$ cat config.mk
export PLATFORM = asap7
export DESIGN_NAME = mdu_iter
export DESIGN_NICKNAME = d
export VERILOG_FILES = /design/src/rtl/mdu_iter.sv
export SDC_FILE = /design/constraint.sdc
export NUM_CORES = 2
export LEC_CHECK = 0
export ABC_AREA = 1
export BUFFER_PORTS_ARGS = -buffer_cell BUFx2_ASAP7_75t_R
export CAP_MARGIN = 20
export CORE_MARGIN = 1
export CORE_UTILIZATION = 50
export CORNER = TC
export CTS_BUF_LIST = BUFx4_ASAP7_75t_R
export DETAILED_ROUTE_END_ITERATION = 10
export GPL_ROUTABILITY_DRIVEN = 1
export PLACE_DENSITY = 0.69
export SLEW_MARGIN = 20
export SYNTH_ARGS = -nofsm -noshare
export SYNTH_HDL_FRONTEND = slang
export SYNTH_SLANG_ARGS = --single-unit
$ cat constraint.sdc
# times in ps, capacitances in fF
create_clock -name Clk -period 1060 [get_ports Clk]
set_input_delay 106 -clock Clk [delete_from_list [all_inputs] [get_ports Clk]]
set_output_delay 106 -clock Clk [all_outputs]
set_load 0.5 [all_outputs]
$ cat src/rtl/mdu_iter.sv
// Iterative multiply/divide unit owning HI/LO. Multiplies finish after a fixed
// latency; divides use one restoring step per cycle followed by a sign-fix cycle.
module mdu_iter #(
   parameter int WIDTH       = 32,
   parameter int MULT_CYCLES = 5
) (
   input  logic             Clk,
   input  logic             Rst,
   input  logic             Start,
   input  logic [2:0]       MDUOp,
   input  logic [WIDTH-1:0] A,
   input  logic [WIDTH-1:0] B,
   output logic             Busy,
   output logic             Done,
   output logic [WIDTH-1:0] HI,
   output logic [WIDTH-1:0] LO
);

   localparam logic [2:0] OP_MULT  = 3'b000;
   localparam logic [2:0] OP_MULTU = 3'b001;
   localparam logic [2:0] OP_DIV   = 3'b010;
   localparam logic [2:0] OP_DIVU  = 3'b011;
   localparam logic [2:0] OP_MTHI  = 3'b100;
   localparam logic [2:0] OP_MTLO  = 3'b101;

   localparam int CNT_MAX = (MULT_CYCLES > WIDTH) ? MULT_CYCLES - 1 : WIDTH - 1;
   localparam int CW      = $clog2(CNT_MAX + 1);

   typedef enum logic [1:0] {IDLE, MUL, DIV, FIX} state_t;

   state_t               state;
   logic [CW-1:0]        cnt;
   logic [2*WIDTH-1:0]   prod;
   logic [WIDTH-1:0]     rem, quo, dvs;
   logic                 neg_q, neg_r, dz;

   // Signed ops have an even opcode; the same flag serves MULT and DIV.
   logic                 is_signed, a_neg, b_neg;
   logic [2*WIDTH-1:0]   ax, bx, prod_next;
   logic [WIDTH-1:0]     a_abs, b_abs;
   logic [WIDTH:0]       shifted, trial;
   logic                 ge;
   logic [WIDTH-1:0]     rem_step, quo_step, q_fix, r_fix;

   assign is_signed = ~MDUOp[0];
   assign a_neg     = is_signed & A[WIDTH-1];
   assign b_neg     = is_signed & B[WIDTH-1];

   // Extending to 2*WIDTH makes the truncated product correct for both signednesses.
   assign ax        = {{WIDTH{a_neg}}, A};
   assign bx        = {{WIDTH{b_neg}}, B};
   assign prod_next = ax * bx;

   assign a_abs = a_neg ? -A : A;
   assign b_abs = b_neg ? -B : B;

   // Restoring step: dividend bits shift out of quo's MSB into the remainder.
   assign shifted  = {rem, quo[WIDTH-1]};
   assign trial    = shifted - {1'b0, dvs};
   assign ge       = ~trial[WIDTH];
   assign rem_step = ge ? trial[WIDTH-1:0] : shifted[WIDTH-1:0];
   assign quo_step = {quo[WIDTH-2:0], ge};

   assign q_fix = neg_q ? -quo : quo;
   assign r_fix = neg_r ? -rem : rem;

   always_ff @(posedge Clk) begin
      if (Rst) begin
         state <= IDLE;
         cnt   <= '0;
         prod  <= '0;
         rem   <= '0;
         quo   <= '0;
         dvs   <= '0;
         neg_q <= 1'b0;
         neg_r <= 1'b0;
         dz    <= 1'b0;
         Busy  <= 1'b0;
         Done  <= 1'b0;
         HI    <= '0;
         LO    <= '0;
      end else begin
         Done <= 1'b0;
         case (state)
            IDLE: begin
               if (Start) begin
                  case (MDUOp)
                     OP_MTHI: HI <= A;
                     OP_MTLO: LO <= A;
                     OP_MULT, OP_MULTU: begin
                        prod  <= prod_next;
                        cnt   <= CW'(MULT_CYCLES - 1);
                        Busy  <= 1'b1;
                        state <= MUL;
                     end
                     OP_DIV, OP_DIVU: begin
                        quo   <= a_abs;
                        dvs   <= b_abs;
                        rem   <= '0;
                        neg_q <= a_neg ^ b_neg;
                        neg_r <= a_neg;
                        dz    <= (B == '0);
                        cnt   <= CW'(WIDTH - 1);
                        Busy  <= 1'b1;
                        state <= DIV;
                     end
                     default: ;
                  endcase
               end
            end
            MUL: begin
               if (cnt == '0) begin
                  {HI, LO} <= prod;
                  Busy     <= 1'b0;
                  Done     <= 1'b1;
                  state    <= IDLE;
               end else begin
                  cnt <= cnt - CW'(1);
               end
            end
            DIV: begin
               rem <= rem_step;
               quo <= quo_step;
               if (cnt == '0) state <= FIX;
               else           cnt   <= cnt - CW'(1);
            end
            FIX: begin
               // Divide by zero still takes full latency but leaves HI/LO alone.
               if (!dz) begin
                  LO <= q_fix;
                  HI <= r_fix;
               end
               Busy  <= 1'b0;
               Done  <= 1'b1;
               state <= IDLE;
            end
            default: state <= IDLE;
         endcase
      end
   end

endmodule

# After elaboration in Yosys (flattened, before gate mapping)

Index checks and enable logic that the tools add are counted.

Bitwise operators: 5
Shift-type cells: 0
Multipliers: 1
Reductions and logical operators: 19
Equality and inequality tests: 18
Divide/modulo/power cells: 0
$add $sub $neg: 6
$lt $le $gt $ge: 0
Multiplexer cells: 36

Operators by type and width:

| operator            | number |
|---|---|
| $mux 32             | 17 |
| $pmux 32 s3         | 2 |
| $neg 32->32         | 4 |
| $pmux 32 s2         | 2 |
| $mul 33x33->64      | 1 |
| $sub 33x32->33      | 1 |
| $logic_not 32->1    | 1 |
| $pmux 5 s2          | 2 |
| $ne 2x2->1 const B  | 6 |
| $reduce_and 4->1    | 3 |
| $mux 5              | 2 |
| $reduce_and 5->1    | 2 |
| $reduce_and 3->1    | 3 |
| $pmux 2 s4          | 1 |
| $eq 3x2->1 const B  | 2 |
| $eq 3x3->1 const B  | 2 |
| $mux 2              | 3 |
| $ne 2x1->1 const B  | 3 |
| $reduce_or 2->1     | 3 |
| $logic_not 5->1     | 1 |
| $sub 5x1->5 const B | 1 |
| $eq 2x2->1 const B  | 2 |
| $mux 1              | 4 |
| $pmux 2 s2          | 1 |
| other kinds (13)    | 16 |

RAM bits: 0
Memories: 0
Latch bits: 0
Logic and storage cells: 98
Bits in registers: 236
ROM bits: 0
Input port bits: 70
Output and inout bits: 66

# Depth between registers and ports, before layout

Depth after elaboration: 6
Gate-level depth with buffers: 33

# Worst setup path after synthesis

Ideal clock, no wire load.

Kind: input port to flip-flop
Start: in A[31]
End: reg prod[63]
Setup slack: -51.3 ps
Data required time: 1038.9 ps
Arrival time: 1090.2 ps
Stages: 28
Library setup time: 21.1 ps
Path buffers: 4
Path through: BUFx2 -> BUFx2 -> BUFx2 -> BUFx2 -> AND2x2 -> XNOR2x2 -> XOR2x2 -> FAx1 -> INVx1 -> NAND2x1 -> OA21x2 -> XOR2x2 -> AO21x1 -> INVx1 -> FAx1 -> FAx1 -> INVx1 -> FAx1 -> INVx1 -> FAx1 -> XOR2x2 -> AND2x2 -> AND2x2 -> AO221x1 -> AO21x1 -> AO21x1 -> XOR2x1 -> AOI21x1

Word-level cells in the longest chain between the ends: 2

RTL lines:

| element              | line | RTL |
|---|---|---|
| from (decl)          | 11   | `input logic [WIDTH-1:0] A,` |
| $and 1x1->1          | 46   | `assign a_neg = is_signed & A[WIDTH-1];` |
| $mul 33x33->64 *     | 52   | `assign prod_next = ax * bx;` |
| to (signal assigned) | 91   | `prod <= prod_next;` |
| to (decl)            | 33   | `logic [2*WIDTH-1:0] prod;` |

Mark *: on every way between the ends. The rest lies on a longest branch, timed or not.
A chain may end at the register's enable or synchronous reset.

# Final worst setup path

Start: in A[14]
End: reg prod[48]

Word-level cells in the longest chain between the ends: 1

RTL lines:

| element        | line |
|---|---|
| $mul 33x33->64 | 52 |

No other way between the ends.

==> qor.yml <==
status: "finished, final reports clean"
crit_path_end: "prod[48]"
hold_path.class: "input port to flip-flop"
grt_usage_pct: 13.3
synth_nets: 8524
drc: 0
cpPeakStageDelay_ps: 77
startpoint: "A[14]"
ys_seq_area_share_pct: 8.81
dr.pass1.iters: 6
clock.fmax_mhz: 1010
clk_latency_ps: 99
grt_pass1_vias: 54100
start_util_pct: 50.2
cp-start-kind: "input port"
vias_per_cell: 7.08
regToRegSetupSlack_ps: 285
nets: 8556
synth_area_sq_um: 782
cts_sinks: 236
num_rows: 146
slowest_stage: "FAx1"
num_vias: 55500
cp.arrival_ps: 1062
worstRegToRegCells: 10
dp_hpwl_um: 15900
worstMarginPinSlew_ps: 279
fillCellCount: 8324
cap_violations: 0
ant_nets: 0
die_x_um: 41.5
synth_flop_cell: "DFFHQNx1"
n_antenna_cell: 0
rsz0062_at_grt: "no"
min_period_ps: 987
drt_iter0_drc: 1363
crit_type: "input port to flip-flop"
yosys.cell_types.count: 44
gp_congestion: 0.632
fin_tns_setup_ps: 0
fin_area_sq_um: 805
core_area_sq_um: 1560
htreeDepth: 2
fin_crit_sh_pct: 93.1
reg2reg_to: "LO[21]"
clockBufferDepth: 3
setup_viol: 0
synth.avg_cell_area_sq_um: 0.105
clkTransAtPathRegs_ps: 19
ios: 136
postCtsHoldBufs: 0
die_area_sq_um: 1730
cts-root-buf: "BUFx4"
overflow: 0
routedWlPerCell_um: 2.38
cts_buffers: 42
cp-end-kind: "flip-flop"
placed_cell_area_sq_um: 799
cts_tree: "done"
relSlewSlack_pct: 13.0
portBuffers: 135
grt_pass1_wl_um: 29300
final_layout_size_suffix_gt1_share_pct: 32.2
finalWirelength_um: 18600
ys_ff_latch: 236
hold_violations: 0
hold_ws_ps: 49.7
grt_max_degree: 135
cts_resized: 0
async_reset_ff_share_pct: 0
area_growth_pct: 3.06
cts_setup_buffers: 0
final_max_slew_viol_count: 0
ys_warn_count: 1
cp_max_fo: 23
timing.rr.start: "state[0]"
die-height_um: 41.5
synth_cells: 7423
clock-skew-final_ps: 9.85
crit_required_ps: 1134
worst min-delay path by stage:
stage	startpoint	end	slack [ps]	cells past startpoint
after floorplan	prod[6]	prod[6]	54	1
after global placement	prod[6]	prod[6]	57	1
after detailed placement	prod[6]	prod[6]	56	1
after CTS	MDUOp[1]	dvs[31]	44	3
after global routing	MDUOp[1]	dvs[31]	44	3
final	MDUOp[1]	dvs[31]	50	3
Yosys cell counts (all sizes together), types with 7 or more instances:
cell type  instances  area share (%)
INV             2169              12
AND2            1219              14
FA              1031              27
XOR2             408             8.4
AO21             395             4.4
BUF              391             3.7
NOR2             300             3.4
NAND2            285             3.2
AOI21            257             3.8
DFFHQN           236             8.8
OA21             120             1.6
XNOR2            108             2.2
AND3              93             1.1
OAI21             86             1.3
OA211             77             1.1
OR3               56            0.63
AO32              49            0.73
AOI221            45             1.2
AO221             16            0.30
AOI22             13            0.24
OAI22             11            0.21
NAND3             10            0.21
MAJ                9            0.15
AND4               7           0.091
registers in the layout, summed over array words and instances, names as in the netlist:
signal,count
neg_r,1
neg_q,1
HI,32
dz,1
Busy,1
state,2
dvs,32
rem,32
prod,64
quo,32
LO,32
Done,1
cnt,5
kinds of logic (layout without fill, tap and decap cells):
group / Yosys count / in the layout / share of synthesized area, %
AOI/OAI and AO/OA: 1081 / 1081 / 15.1
buffers and inverters: 2560 / 2611 / 15.8
DFF: 236 / 236 / 8.81
xor gates and xnor gates: 516 / 516 / 10.6
adders and majority gates: 1040 / 1040 / 27.1
and+or+nand+nor: 1990 / 1990 / 22.5
metal layers:
metal / wire length (um) / vias to the layer above / GRT usage, %
M1: - / 19400 / -
M2: 6110 / 32000 / 31.0
M3: 9640 / 3869 / 28.9
M4: 2470 / 316 / 2.91
M5: 406 / 0 / 1.65
M6: 0 / 0 / 0
M7: 0 / - / 0
critical path, delay by kind of cell:
kind	cells	cell delay (ps)
AND/OR/NAND/NOR	5	140
AO/OA/AOI/OAI	6	109
adder cells (fa/ha/maj)	8	400
XOR/XNOR	2	85
buffers and inverters	9	195
layout by cell type (no fill, tap or decap), drive strengths merged, types with 108 or more instances in the layout:
cell,netlist,final
AND2,1219,1219
AO21,395,395
AOI21,257,257
BUF,391,437
DFFHQN,236,236
FA,1031,1031
INV,2169,2174
NAND2,285,285
NOR2,300,300
OA21,120,120
XNOR2,108,108
XOR2,408,408
stage by stage:
stage	utilization, %	worst slack [ps]	cells
after floorplan	-	0.880	7423
after global placement	51.3	-0.490	7775
after detailed placement	51.3	-19.9	7775
after CTS	51.7	73.1	7838
after global routing	51.8	24.0	7840
final	51.8	72.8	7840
layout make-up:
type | instances | area [sq um] | share of cell area (%)
clock buffers | 58 | 5.92 | 0.735
multi-input cells | 4627 | 589 | 73.1
repair buffers | 379 | 35.7 | 4.43
flip-flops and latches | 236 | 68.8 | 8.55
well taps | 366 | 10.7 | 1.33
clock inverters | 5 | 0.292 | 0.0362
inverters | 2169 | 95.1 | 11.8
Power is not shown: default switching activity piles up to over one toggle a cycle in this logic, so the estimate is an artifact.
